`config.mk`:
```
export PLATFORM = ihp-sg13g2
export DESIGN_NAME = pma_tx_symb_buffer
export DESIGN_NICKNAME = d
export VERILOG_FILES = /design/src/rtl/pma_tx_symb_buffer.sv
export SDC_FILE = /design/constraint.sdc
export NUM_CORES = 1
export LEC_CHECK = 0
export ABC_AREA = 1
export ABC_CLOCK_PERIOD_IN_PS = 4830
export BUFFER_PORTS_ARGS = -buffer_cell sg13g2_buf_1
export CORE_ASPECT_RATIO = 1.25
export CORE_MARGIN = 24
export CORE_UTILIZATION = 60
export CTS_BUF_LIST = sg13g2_buf_8
export CTS_CLUSTER_SIZE = 4
export DETAILED_ROUTE_END_ITERATION = 6
export PLACE_DENSITY = 0.83
export SKIP_LAST_GASP = 1
export SYNTH_ARGS = -nofsm -noshare
export SYNTH_HDL_FRONTEND = slang
export SYNTH_SLANG_ARGS = --single-unit
```
`constraint.sdc`:
```
create_clock -name clock -period 4.83 [get_ports clock]
set_clock_uncertainty 0.05 [all_clocks]
set_input_delay 0 -clock clock [delete_from_list [all_inputs] [get_ports clock]]
set_output_delay 0 -clock clock [all_outputs]
set_load 0.005 [all_outputs]
```
`src/rtl/pma_tx_symb_buffer.sv`:
```
// Elastic buffer between the PCS transmit encoder and the PMA transmit path.
// Primes to PRIME entries, then releases one symbol vector per symbol-timer tick.
module pma_tx_symb_buffer #(
  parameter int unsigned DEPTH  = 8,
  parameter int unsigned PRIME  = 2,
  parameter int unsigned SYMB_W = 3
) (
  input  logic                         clock,
  input  logic                         reset,
  input  logic                         io_in_valid,
  output logic                         io_in_ready,
  input  logic [SYMB_W-1:0]            io_in_bits_0,
  input  logic [SYMB_W-1:0]            io_in_bits_1,
  input  logic [SYMB_W-1:0]            io_in_bits_2,
  input  logic [SYMB_W-1:0]            io_in_bits_3,
  input  logic                         io_symb_timer_done,
  input  logic                         io_flush,
  output logic                         io_out_valid,
  output logic [SYMB_W-1:0]            io_out_bits_0,
  output logic [SYMB_W-1:0]            io_out_bits_1,
  output logic [SYMB_W-1:0]            io_out_bits_2,
  output logic [SYMB_W-1:0]            io_out_bits_3,
  output logic                         io_underflow,
  output logic                         io_running,
  output logic [$clog2(DEPTH+1)-1:0]   io_level,
  output logic [15:0]                  io_underflow_count
);

  localparam int unsigned PtrW = $clog2(DEPTH);
  localparam int unsigned LvlW = $clog2(DEPTH + 1);
  localparam int unsigned VecW = 4 * SYMB_W;

  typedef enum logic {StFill, StRun} state_e;

  state_e          state_q, state_d;
  logic [PtrW-1:0] head_q, head_d, tail_q, tail_d;
  logic [LvlW-1:0] level_q, level_d;
  logic [VecW-1:0] out_bits_q, out_bits_d;
  logic            out_valid_q, out_valid_d;
  logic            underflow_q, underflow_d;
  logic [15:0]     count_q, count_d;
  logic [VecW-1:0] mem_q [DEPTH];

  logic [VecW-1:0] in_vec;
  logic            in_ready, push, pop, underflow, run_eff, has_data, tick;

  assign in_vec = {io_in_bits_3, io_in_bits_2, io_in_bits_1, io_in_bits_0};
  assign tick   = io_symb_timer_done && !io_flush;

  always_comb begin
    in_ready    = level_q < LvlW'(DEPTH);
    has_data    = level_q != '0;
    push        = io_in_valid && in_ready && !io_flush;
    // The FILL->RUN decision precedes the tick action, so a priming tick pops.
    run_eff     = (state_q == StRun) || (level_q >= LvlW'(PRIME));
    pop         = tick && run_eff && has_data;
    underflow   = tick && (state_q == StRun) && !has_data;

    state_d     = state_q;
    head_d      = head_q;
    tail_d      = tail_q;
    level_d     = level_q;
    out_bits_d  = out_bits_q;
    out_valid_d = io_symb_timer_done;
    underflow_d = underflow;
    count_d     = count_q;

    if (io_flush) begin
      state_d = StFill;
      head_d  = '0;
      tail_d  = '0;
      level_d = '0;
    end else begin
      if (push) begin
        tail_d = tail_q + PtrW'(1);
      end
      if (pop) begin
        head_d = head_q + PtrW'(1);
      end
      level_d = level_q + LvlW'(push) - LvlW'(pop);
      if (underflow) begin
        state_d = StFill;
      end else if (run_eff) begin
        state_d = StRun;
      end
    end

    if (io_symb_timer_done) begin
      out_bits_d = pop ? mem_q[head_q] : '0;
    end

    if (underflow && (count_q != 16'hFFFF)) begin
      count_d = count_q + 16'd1;
    end
  end

  always_ff @(posedge clock or negedge reset) begin
    if (!reset) begin
      state_q     <= StFill;
      head_q      <= '0;
      tail_q      <= '0;
      level_q     <= '0;
      out_bits_q  <= '0;
      out_valid_q <= 1'b0;
      underflow_q <= 1'b0;
      count_q     <= '0;
    end else begin
      state_q     <= state_d;
      head_q      <= head_d;
      tail_q      <= tail_d;
      level_q     <= level_d;
      out_bits_q  <= out_bits_d;
      out_valid_q <= out_valid_d;
      underflow_q <= underflow_d;
      count_q     <= count_d;
    end
  end

  // Storage needs no reset: entries are only read after being written.
  always_ff @(posedge clock) begin
    if (push) begin
      mem_q[tail_q] <= in_vec;
    end
  end

  assign io_in_ready        = in_ready;
  assign io_out_valid       = out_valid_q;
  assign io_out_bits_0      = out_bits_q[0*SYMB_W +: SYMB_W];
  assign io_out_bits_1      = out_bits_q[1*SYMB_W +: SYMB_W];
  assign io_out_bits_2      = out_bits_q[2*SYMB_W +: SYMB_W];
  assign io_out_bits_3      = out_bits_q[3*SYMB_W +: SYMB_W];
  assign io_underflow       = underflow_q;
  assign io_running         = state_q == StRun;
  assign io_level           = level_q;
  assign io_underflow_count = count_q;

endmodule

```
Word level (Yosys, flattened, before mapping). Memories as Yosys holds them, arrays and structs flattened. Cells that the tools add are included.

Equality and inequality tests: 1. Add/subtract/negate cells: 5. Reductions and logical operators: 15. Multiplexer cells: 11. $lt $le $gt $ge: 2.

Operators with widths (count): adder 16 x 1 -> 16 bit (second input constant) (1); inequality test 16 bit (second input constant) (1); 2-to-1 mux 12 bit (1); 2-to-1 mux 3 bit (4); logical AND 1 bit (8); adder 3 x 1 -> 3 bit (second input constant) (2); 2-to-1 mux 1 bit (5); adder 4 x 1 -> 4 bit (1); greater-or-equal comparator 4 x 2 -> 1 bit (second input constant) (1); < comparator 4 bit (second input constant) (1); 2-to-1 mux 4 bit (1); nonzero test 2 bit (2); nonzero test 4 bit (1); subtractor 4 x 1 -> 4 bit (1); nonzero test 3 bit (1); zero test 1 bit (2); logical OR 1 bit (1).

Input bits: 17. Register bits: 41. Memories: 1. Output and inout port bits: 36. RAM bits: 96.

Memory list: mem_q (words 8, bits a word 12, read ports 1, clocked after Yosys merged registers in 0, write ports 1, RTL line 42) `logic [VecW-1:0] mem_q [DEPTH];`.

Logic depth before layout (Yosys ltp). Gate-level depths: netlist of run 1.

Depth in word-level cells: 6. Gate-level depth with buffers: 12. Depth with buffers taken out: 10.

Worst setup path before layout of run 1. No wires, ideal clock.

Kind: register -> register. From: register count_q[0], in the netlist io_underflow_count[0]. To: register count_q[4], in the netlist io_underflow_count[4]. Clock period less this slack: 1729 ps. Setup slack: 3101 ps. Path buffers: 2. Cell stages (with the launch flop): 13. Library setup time: 119 ps. Arrival time: 1560 ps. Cell sequence: dfrbpq_1 > nand2_2 > nor3_2 > nand4_1 > nor3_2 > nand3_1 > nor3_2 > nand3_1 > buf_4 > nand2_2 > buf_8 > nand2_2 > nand2_2.

Longest elaborated chain between the ends: 2. Elaborated cells on any way between the ends: 3. Classes of those cells: add/sub: 1; eq/ne: 1; reduce/logical: 1.

RTL lines: start: declaration (RTL line 41) `logic [15:0] count_q, count_d;`; start signal: assignment (RTL line 115) `count_q <= count_d;`; branches (longest 2 deep; another with adder 16 x 1 -> 16 bit).

Parallel ways; which one is timed is not known. A chain may end at the register's enable or synchronous reset.

Worst setup path after layout of run 1.
From: register count_q[0], in the netlist io_underflow_count[0]. To: register count_q[6], in the netlist io_underflow_count[6].

Same word-level chain as after synthesis.

==> out/metrics.csv, run 1 <==
stage;metric;value;unit
power;Max VDD drop;0.00423;V
sta;Tightest Pin Transition;0.311;ns
finish;nets@finish;957;
sta;Max transition margin;0.876;
global_route;vias in the first global route;5567;
power;switching share of power;0.211;
sta;final hold slack;0.0157;ns
clock_network;Post-CTS Setup Bufs;0;
floorplan;die height;203;um
sta;Setup-failing EPs final;0;
clock_network;H-tree depth;5;
power;Pleak;381;nW
yosys;xor and xnor area share after synthesis;0.0126;
finish;number of antenna diodes;0;
detailed_routing;via count;5606;
sta;max-fanout violation count;1;
global_route;GRT Residual Overflow;0;
global_route;GRT Util Overall;0.0880;
detailed_routing;Avg WL per Cell;23.8;um
detailed_routing;antenna-violating nets left;0;
setup_path;endpoint class of the critical path;flop;
yosys;Syn Area/Cell;16.3;um^2
global_route;global-route wire length before repair;36100;um
floorplan;starting density of the core;0.618;
setup_path;peak fanout along the critical path;8;
setup_path;Critical Path RT;4.96;ns
floorplan;die area;35000;um^2
finish;ratio of cells with drive above 1 in the final layout;0.0792;
power;Reg power frac;0.549;
yosys;Cell Area, Synth;11600;um^2
setup_path;Slowest cell on crit path;nand3_1;
clock_network;CTS max path bufs;3;
power;Logic pwr share;0.142;
flow_run;Max Cap Violations;0;
global_route;antenna violations before repair;0;
power;Clock Power Share;0.308;
place;post-DP HPWL;16300;um
yosys;Yosys reg bits;137;
power;Power Internal;0.00285;W
power;Psw;0.000764;W
setup_path;Setup crit start kind;flop;
setup_path;CP peak stage delay;0.32;ns
clock_network;clock sink total;137;
clock_network;Worst-path clk slew;0.03;ns
clock_network;cts bufs inserted;49;
outcome;status;finished with violations;
yosys;yosys synthesis warning count;1;
yosys;ranking of synthesized cells by area;dfrbpq_1 58%, o21ai_1 9.3%, nand2_1 8.2%, nand3_1 6.0%, nand2b_1 3.8%;
finish;area grow syn2layout;22.7;%
global_route;largest net degree at the start of global routing;17;
floorplan;# Taps;0;
sta;final worst slack;2.35;ns
sta;period utilization;0.514;
clock_network;CTS root buffer;buf_8;
yosys;post-synth top area cell;dfrbpq_1;
sta;Tmin final;2.48;ns
sta;RSZ-0062 raised after global routing;false;
yosys;main combinational cell family by area after synthesis;simple AND/OR/NAND/NOR gates;
floorplan;Ports;53;
yosys;register area share after synthesis;0.580;
detailed_routing;drt total wl;22500;um
clock_network;worst skew pair latency;0.30;ns
detailed_routing;DR vias/cell;5.92;
floorplan;die width;172;um
place;GPL Wtd Cong;0.501;
floorplan;area of the core;18700;um^2
min_path;Hold Path Class;in -> reg;
clock_network;CTS tree;built;
detailed_routing;Remaining DRCs;0;
finish;Sequential Area;6710;um^2
yosys;Mapped Cells;708;
yosys;Simple-Gate Fraction of Synth Area;0.227;
yosys;Compound-Gate Fraction of Synth Area;0.127;
detailed_routing;initial drt markers;486;
place;PortBufs;52;
setup_path;CP Cell Sequence;nand2_2, nor3_2, nand4_1, nor3_2, nand3_1, nor3_2, nand3_1, nand2_2, buf_1, nand2_2, nand2_2;
yosys;library cells used by synthesis;25;
sta;final hold vios;0;
sta;total negative slack;0;ns
setup_path;cell mode on critical path;nand2_2;
power;Power Dens Cells;255;nW/um^2
finish;FILL cells;780;
finish;area of the multi-input gates;4260;um^2
yosys;post-synthesis mux area share;0.00157;
setup_path;arrival time at the worst endpoint;2.61;ns
sta;Fmax achieved;0.403;GHz
sta;Slew Viols, Final;0;
place;post-place setup slack;2.39;ns
yosys;post-synth top area share;0.580;
detailed_routing;1st-pass router iterations;4;
outcome;failing checks;fanout limit;
setup_path;Crit Path Class;reg -> reg;
floorplan;# rows;40;
==> worst paths after layout <==
check	endpoint	start	slack, ns	cells after the start
worst max-delay path	io_underflow_count[6]	io_underflow_count[0]	2.35	11
worst min register to register	mem_q[5][2]	mem_q[5][2]	0.24	2
max in group asynchronous	io_underflow_count[5]	reset	3.50	6
worst max register to register	io_underflow_count[6]	io_underflow_count[0]	2.35	11
min in group asynchronous	io_level[1]	reset	0.28	2
worst min-delay path	mem_q[5][0]	io_in_bits_0[0]	0.02	3
==> area by class of cell <==
type                       count  area share
sequential                   137       0.473
multi-input combinational    480       0.300
clock buffer                  49      0.0815
timing repair buffer         123      0.0725
tie                           96      0.0491
inverter                      53      0.0205
clock inverter                 9     0.00345
==> cell usage after synthesis (all sizes together) <==
| cell type | count |
|---|---|
| a22oi | 15 |
| nor2b | 7 |
| a221oi | 1 |
| o21ai | 118 |
| nand2 | 152 |
| nand3b | 1 |
| inv | 53 |
| nand4 | 1 |
| nor2 | 18 |
| nand3 | 76 |
| buf | 37 |
| a21oi | 21 |
| nand2b | 48 |
| xor2 | 3 |
| xnor2 | 7 |
| mux2 | 1 |
| dfrbpq | 137 |
| tiehi | 1 |
| nor3 | 9 |
| a21o | 2 |
==> power by group through the flow <==
stage	clock (W)	combinational (W)	sequential [W]
after CTS	0.00112	0.000512	0.00199
final	0.00111	0.000514	0.00199
after detailed placement	0	0.000494	0.00200
after global routing	0.00117	0.000587	0.00201
after global placement	0	0.000473	0.00198
after floorplan	0	0.000348	0.00197
==> worst max-delay path: cells and delay by family, from the launching register on <==
family | cells | cell delay [ns]
buffers and inverters | 1 | 0.25
and+or+nand+nor | 10 | 1.84
DFF | 1 | 0.23
==> cell usage in the layout (no fill, tap or decap), drive strengths merged <==
cell type	synthesis	final
buf	37	157
nand2	152	152
dfrbpq	137	137
o21ai	118	118
tiehi	1	96
nand3	76	76
inv	53	62
nand2b	48	48
a21oi	21	21
nor2	18	18
a22oi	15	15
dlygate4sd3	0	15
nor3	9	9
xnor2	7	7
nor2b	7	7
xor2	3	3
a21o	2	2
nand3b	1	1
mux2	1	1
a221oi	1	1
nand4	1	1
==> cells by family after synthesis <==
family                    count (synthesis)
other                                     1
xor gates and xnor gates                 10
AOI/OAI and AO/OA                       157
DFF                                     137
muxes                                     1
buffers and inverters                    90
and+or+nand+nor                         312
==> timing repair <==
action                                  in CTS  in global routing
endpoints found under the hold margin       89                  0
resized for setup                            0                  0
endpoints found under the setup margin       0                  0
hold buffers                                15                  0
==> state kept, by name, summed over array words and instances, names as in the netlist <==
| signal | count |
|---|---|
| mem_q | 96 |
| io_underflow_count | 16 |
| out_bits_q | 12 |
| io_level | 4 |
| head_q | 3 |
| tail_q | 3 |
| io_out_valid | 1 |
| io_running | 1 |
| io_underflow | 1 |
==> through the flow <==
step                total power, W  cells  area, um^2  utilization
floorplan                  0.00232    803       12300            -
global placement           0.00246    874       12700        0.680
detailed placement         0.00249    874       12700        0.680
CTS                        0.00362    947       14200        0.758
global route               0.00376    947       14200        0.758
finish                     0.00362    947       14200        0.758
==> layer usage <==
layer	part of all wire	wire length, um	vias to the layer above	GRT usage
Metal1	-	-	2843	-
Metal2	0.54	12200	2568	0.232
Metal3	0.41	9240	193	0.126
Metal4	0.047	1060	2	0.00427
Metal5	0.00031	7	-	0
Power figures use the tool's default switching activity.
==> inputs of run 2 (changes only) <==
--- a/config.mk
+++ b/config.mk
@@ -5,8 +5,8 @@
 export SDC_FILE = /design/constraint.sdc
 export NUM_CORES = 1
 export LEC_CHECK = 0
-export ABC_AREA = 1
-export ABC_CLOCK_PERIOD_IN_PS = 4830
+export ABC_AREA = 0
+export ABC_CLOCK_PERIOD_IN_PS = 2500
 export BUFFER_PORTS_ARGS = -buffer_cell sg13g2_buf_1
 export CORE_ASPECT_RATIO = 1.25
 export CORE_MARGIN = 24
==> constraint.sdc (replaced) <==
create_clock -name clock -period 2.5 [get_ports clock]
set_clock_uncertainty 0.05 [all_clocks]
set_input_delay 0 -clock clock [delete_from_list [all_inputs] [get_ports clock]]
set_output_delay 0 -clock clock [all_outputs]
set_load 0.005 [all_outputs]
==> run 2 against run 1 <==
The run still ends with fanout limit unresolved. Synthesized cell count shrank 33%. Hold slack improved by 0.027 ns. Cell count fell by 28%. Worst setup slack worse by 1.5 ns. Largest power group unchanged.
==> out/metrics.csv, run 2 <==
stage;metric;value;unit;change
detailed_routing;WL Metal3;8480;um;-8.2%
finish;commonest cells after routing, fill and taps aside;137 x dfrbpq_1, 102 x mux2_1, 96 x tiehi;;
global_route;GRT Util Overall;0.0797;;-0.00834
clock_network;Post-CTS Setup Bufs;0;;unchanged
floorplan;starting density of the core;0.621;;+0.00312
yosys;library cells used by synthesis;35;;+40%
finish;nets@finish;696;;-27%
yosys;register area share after synthesis;0.575;;-0.00517
detailed_routing;Remaining DRCs;0;;unchanged
setup_path;endpoint class of the critical path;flop;;
floorplan;die height;204;um;+0.34%
detailed_routing;1st-pass router iterations;4;;unchanged
detailed_routing;drt total wl;20400;um;-9.5%
outcome;status;finished with violations;;
finish;Reg with most FFs;mem_q;;
yosys;post-synth top area cell;dfrbpq_1;;
clock_network;CTS root buffer;buf_8;;
yosys;ranking of synthesized cells by area;dfrbpq_1 58%, mux2_1 16%, mux4_1 7.8%, a21oi_1 1.9%, nand2b_1 1.5%;;
global_route;largest net degree at the start of global routing;17;;unchanged
sta;RSZ-0062 raised after global routing;false;;
sta;period utilization;0.656;;+0.142
sta;Setup-failing EPs final;0;;unchanged
setup_path;arrival time at the worst endpoint;1.76;ns;-0.85 ns
sta;total negative slack;0;ns;unchanged
floorplan;area of the core;18800;um^2;+0.39%
power;Logic pwr share;0.082;;-0.060
global_route;antenna violations before repair;0;;unchanged
sta;max-fanout violation count;1;;unchanged
clock_network;CTS tree;built;;
global_route;vias in the first global route;4469;;-20%
power;Clock Power Share;0.350;;+0.042
clock_network;clock sink total;137;;unchanged
yosys;yosys synthesis warning count;1;;unchanged
sta;Tmin final;1.64;ns;-0.841 ns
power;Max VDD drop;0.00543;V;+28%
detailed_routing;initial drt markers;202;;-58%
detailed_routing;DRT Metal2 WL;11600;um;-5.3%
floorplan;Ports;53;;unchanged
power;Power Internal;0.00514;W;+80%
floorplan;# rows;40;;unchanged
power;switching share of power;0.170;;-0.0416
setup_path;Critical Path RT;2.62;ns;-2.34 ns
power;Reg power frac;0.568;;+0.019
detailed_routing;Metal4 wire len;339;um;-68%
sta;Tightest Pin Transition;0.474;ns;+0.162 ns
power;Pleak;411;nW;+7.8%
clock_network;cts bufs inserted;49;;unchanged
flow_run;Max Cap Violations;0;;unchanged
setup_path;CP peak stage delay;0.31;ns;about the same
yosys;Yosys reg bits;137;;unchanged
finish;commonest non-fill, non-tap cell in the layout;dfrbpq_1;;
sta;Slew Viols, Final;0;;unchanged
yosys;Cell Area, Synth;11700;um^2;+0.89%
setup_path;Setup crit start kind;flop;;
yosys;Syn Area/Cell;24.6;um^2;+50%
clock_network;CTS max path bufs;3;;unchanged
finish;area grow syn2layout;19.5;%;
floorplan;die width;173;um;+0.32%
global_route;GRT Residual Overflow;0;;unchanged
sta;Max transition margin;0.811;;-0.0647
yosys;count leader, synth;dfrbpq_1;;
floorplan;# Taps;0;;unchanged
place;PortBufs;52;;unchanged
sta;final hold vios;0;;unchanged
min_path;Hold Path Class;in -> reg;;
yosys;ys flop type;dfrbpq_1;;
setup_path;Crit Path Class;reg -> reg;;
setup_path;CP Cell Sequence;nor2b_2, nand3b_1, nor2_2, buf_1, mux2_1;;
yosys;top cells by count, synth;137 x dfrbpq_1, 102 x mux2_1, 25 x a21oi_1;;
clock_network;H-tree depth;5;;unchanged
detailed_routing;Avg WL per Cell;29.7;um;+25%
finish;ratio of cells with drive above 1 in the final layout;0.0962;;+0.0170
global_route;global-route wire length before repair;31700;um;-12%
power;Psw;0.00105;W;+37%
detailed_routing;antenna-violating nets left;0;;unchanged
finish;max reg flops;96;;unchanged
place;post-DP HPWL;14500;um;-11%
outcome;failing checks;fanout limit;;
setup_path;Slowest cell on crit path;buf_1;;
place;GPL Wtd Cong;0.501;;about the same
detailed_routing;via count;4191;;-25%
place;placed cell count;613;;-30%
clock_network;worst skew pair latency;0.30;ns;about the same
floorplan;die area;35200;um^2;+0.67%
power;Power Dens Cells;444;nW/um^2;+74%
yosys;Mapped Cells;475;;-33%
detailed_routing;DR vias/cell;6.11;;+3.2%
setup_path;peak fanout along the critical path;8;;unchanged
finish;post-route non-filler standard cell count;686;;-28%
sta;Fmax achieved;0.610;GHz;+51%
clock_network;Worst-path clk slew;0.03;ns;about the same
yosys;post-synth top area share;0.575;;-0.00517
finish;number of antenna diodes;0;;unchanged
## run 2: path summary, 6_finish.rpt
kind / start / end / slack (ns) / cells after the start
max in group asynchronous: reset / io_underflow_count[13] / 1.38 / 5
setup / recovery: io_level[3] / mem_q[5][1] / 0.86 / 5
setup reg to reg: io_level[3] / mem_q[5][1] / 0.86 / 5
min in group asynchronous: reset / io_level[0] / 0.28 / 2
hold reg to reg: out_bits_q[5] / out_bits_q[5] / 0.24 / 2
hold / removal: io_in_valid / tail_q[0] / 0.04 / 4
## run 2: timing repair
item,in CTS,in global routing
hold endpoints to repair,100,0
hold buffers,15,0
gates resized for setup,0,0
## run 2: cell type report
| class | count | area, um^2 |
|---|---|---|
| clock buffers | 49 | 1160 |
| clock inverters | 9 | 49.0 |
| fillers | 719 | 4850 |
| inverters | 6 | 32.7 |
| multi-input cells | 289 | 4430 |
| flip-flops and latches | 137 | 6710 |
| tie cells | 96 | 697 |
| repair buffers | 100 | 869 |
## run 2: through the flow
stage | hold WS [ns] | instance area, um^2 | total power, W | util | setup slack (ns)
global placement | 0.178 | 12500 | 0.00400 | 0.665 | 0.921
detailed placement | 0.177 | 12500 | 0.00402 | 0.665 | 0.875
floorplan | -0.0178 | 12400 | 0.00388 | - | 1.31
finish | 0.0428 | 13900 | 0.00619 | 0.742 | 0.860
CTS | 0.00818 | 13900 | 0.00619 | 0.742 | 0.866
global route | 0.0336 | 13900 | 0.00636 | 0.742 | 0.758
## run 2: logic make-up after synthesis
group                  Yosys count  share of synthesized area
AO/OA/AOI/OAI                   47                     0.0378
multiplexers                   126                      0.237
XOR/XNOR                        10                     0.0124
other                            1                   0.000622
buffers and inverters           48                     0.0443
flip-flops                     137                      0.575
AND/OR/NAND/NOR                106                     0.0927
## run 2: power by group through the flow
stage          sequential, W  combinational, W  clock [W]
3_3_place_gp         0.00352          0.000473          0
4_1_cts              0.00351          0.000507    0.00217
6_report             0.00351          0.000509    0.00217
3_5_place_dp         0.00354          0.000484          0
5_1_grt              0.00354          0.000550    0.00228
2_1_floorplan        0.00348          0.000397          0
## run 2: critical path, delay by kind of cell, from the launching register on
kind	cells	cell delay [ns]
buffers and inverters	1	0.31
multiplexers	1	0.25
flip-flops	1	0.24
AND/OR/NAND/NOR	3	0.67
## run 2: layer usage
metal | up-vias | global-route usage | share of wire
Metal1 | 2158 | - | -
Metal2 | 1973 | 0.212 | 0.57
Metal3 | 60 | 0.116 | 0.42
Metal4 | 0 | 0 | 0.017
Metal5 | - | 0 | 0
==> inputs of run 3 (changes only) <==
--- a/config.mk
+++ b/config.mk
@@ -6,7 +6,7 @@
 export NUM_CORES = 1
 export LEC_CHECK = 0
 export ABC_AREA = 0
-export ABC_CLOCK_PERIOD_IN_PS = 2500
+export ABC_CLOCK_PERIOD_IN_PS = 1600
 export BUFFER_PORTS_ARGS = -buffer_cell sg13g2_buf_1
 export CORE_ASPECT_RATIO = 1.25
 export CORE_MARGIN = 24
==> constraint.sdc (replaced) <==
create_clock -name clock -period 1.6 [get_ports clock]
set_clock_uncertainty 0.05 [all_clocks]
set_input_delay 0 -clock clock [delete_from_list [all_inputs] [get_ports clock]]
set_output_delay 0 -clock clock [all_outputs]
set_load 0.005 [all_outputs]
==> run 3 against run 2 <==
The run still ends with fanout limit unresolved. Worst setup slack lost 0.63 ns. Hold slack lost 0.0020 ns. Maximum frequency grew 20%. Core utilization grew 0.39 points. Critical path depth shrank 1. Critical endpoint is now mem_q[3][1]. Highest routed layer unchanged.
==> out/metrics.csv, run 3 (synthesized netlist as in run 2, its figures left out) <==
stage;metric;value;unit;change
outcome;status;finished with violations;;
outcome;failing checks;fanout limit;;
setup_path;worst-case reg-to-reg path depth;4;;-1
floorplan;die area;35200;um^2;unchanged
setup_path;CP peak stage delay;0.29;ns;-0.02 ns
finish;ratio of cells with drive above 1 in the final layout;0.101;;+0.00451
setup_path;arrival time at the worst endpoint;1.49;ns;-0.27 ns
global_route;antenna violations before repair;0;;unchanged
finish;Final Cell Area;14000;um^2;+0.52%
finish;FILL cells;708;;-1.5%
place;post-place setup slack;0.243;ns;-0.632 ns
setup_path;Critical Path RT;1.72;ns;-0.90 ns
floorplan;starting density of the core;0.621;;unchanged
power;Max VDD drop;0.0186;V;+240%
setup_path;endpoint class of the critical path;flop;;
global_route;GRT Residual Overflow;0;;unchanged
sta;Tmin final;1.37;ns;-0.272 ns
setup_path;stages on the worst setup path;4;;-1
power;Pleak;407;nW;-0.84%
setup_path;delay-heaviest family, CP;simple AND/OR/NAND/NOR gates;;
detailed_routing;Avg WL per Cell;29.0;um;-2.5%
detailed_routing;antenna-violating nets left;0;;unchanged
sta;final worst slack;0.232;ns;-0.628 ns
setup_path;reg2reg setup slack;0.23;ns;-0.63 ns
detailed_routing;DR vias/cell;6.09;;-0.28%
setup_path;r2r endpoint;mem_q[3][1];;
setup_path;Crit Path Class;reg -> reg;;
detailed_routing;via count;4234;;+1.0%
sta;total negative slack;0;ns;unchanged
flow_run;Max Cap Violations;0;;unchanged
setup_path;Critical Path Start;tail_q[0];;
finish;number of antenna diodes;0;;unchanged
finish;commonest non-fill, non-tap cell in the layout;dfrbpq_1;;
sta;period utilization;0.855;;+0.199
detailed_routing;drt total wl;20100;um;-1.2%
setup_path;worst r2r src;tail_q[0];;
setup_path;Setup crit start kind;flop;;
clock_network;cts bufs inserted;49;;unchanged
clock_network;worst skew pair latency;0.30;ns;about the same
place;GPL Wtd Cong;0.499;;-0.28%
clock_network;CTS max path bufs;3;;unchanged
floorplan;Ports;53;;unchanged
clock_network;clock sink total;137;;unchanged
sta;final hold vios;0;;unchanged
clock_network;Worst-path clk slew;0.02;ns;about the same
floorplan;# rows;40;;unchanged
sta;Max transition margin;0.861;;+0.0499
floorplan;die width;173;um;unchanged
setup_path;CP Cell Sequence;nand3b_1, nor2_2, buf_2, mux2_1;;
sta;Slew Viols, Final;0;;unchanged
finish;area grow syn2layout;20.2;%;
detailed_routing;Remaining DRCs;0;;unchanged
detailed_routing;1st-pass router iterations;6;;+2
place;PortBufs;52;;unchanged
floorplan;area of the core;18800;um^2;unchanged
setup_path;Slowest cell on crit path;dfrbpq_1;;
finish;nets@finish;705;;+1.3%
sta;Setup-failing EPs final;0;;unchanged
power;Power Dens Cells;687;nW/um^2;+55%
global_route;vias in the first global route;4483;;+0.31%
sta;max-fanout violation count;1;;unchanged
clock_network;CTS tree;built;;
sta;RSZ-0062 raised after global routing;false;;
min_path;WHS Path Cells;4;;unchanged
floorplan;die height;204;um;unchanged
place;placed instance area;12600;um^2;+0.58%
setup_path;Setup crit end;mem_q[3][1];;
sta;Fmax achieved;0.731;GHz;+20%
global_route;GRT Util Overall;0.0795;;-0.000140
setup_path;peak fanout along the critical path;8;;unchanged
clock_network;H-tree depth;5;;unchanged
finish;max reg flops;96;;unchanged
min_path;Hold Path Class;in -> reg;;
floorplan;# Taps;0;;unchanged
min_path;HP Start;io_in_valid;;
finish;Reg with most FFs;mem_q;;
setup_path;CP Buf/Inv Count;1;;unchanged
global_route;largest net degree at the start of global routing;17;;unchanged
finish;commonest cells after routing, fill and taps aside;137 x dfrbpq_1, 102 x mux2_1, 96 x tiehi;;
detailed_routing;initial drt markers;261;;+29%
sta;Tightest Pin Transition;0.348;ns;-0.125 ns
place;post-DP HPWL;14600;um;+0.59%
clock_network;CTS root buffer;buf_8;;
clock_network;post_cts resized;0;;unchanged
global_route;global-route wire length before repair;31600;um;-0.36%
==> run 3: through the flow <==
stage	util	hold WS [ns]	power, W	std cells
4_1_cts	0.746	0.0195	0.00965	695
3_5_place_dp	0.669	0.176	0.00628	622
6_report	0.746	0.0407	0.00964	695
3_3_place_gp	0.669	0.178	0.00623	622
5_1_grt	0.746	0.0375	0.00994	695
2_1_floorplan	-	-0.0178	0.00606	570
==> run 3: how the worst min path moves through the flow <==
stage                   endpoint  slack (ns)
finish               io_level[3]        0.04
CTS                  io_level[3]        0.02
detailed placement  io_out_valid        0.18
global route         io_level[3]        0.04
global placement    io_underflow        0.18
floorplan           io_out_valid       -0.02
==> run 3: worst min-delay path, cell delays in order <==
cell     delay, ns
buf_1         0.09
and4_1        0.10
o21ai_1       0.08
a21oi_1       0.07
==> run 3: routing by layer <==
layer / global-route usage / wire length [um]
Metal5: 0 / 0
Metal4: 0 / 554
Metal3: 0.119 / 8400
Metal2: 0.207 / 11200
==> run 3: report_power, final <==
group          switching (W)  internal, W
combinational       0.000306     0.000486
sequential          0.000201      0.00529
clock                0.00110      0.00225
total                0.00161      0.00803
==> run 3: repair_timing <==
| item | 4_1_cts | 5_1_grt |
|---|---|---|
| setup buffers | 0 | 0 |
| endpoints found under the hold margin | 102 | 0 |
| hold buffers | 15 | 0 |
==> run 3: layout make-up <==
class | count | area (um^2) | area share
inverters | 6 | 32.7 | 0.00233
clock inverters | 9 | 49.0 | 0.00349
tie cells | 96 | 697 | 0.0497
repair buffers | 109 | 942 | 0.0672
flip-flops and latches | 137 | 6710 | 0.479
multi-input cells | 289 | 4430 | 0.316
clock buffers | 49 | 1160 | 0.0824
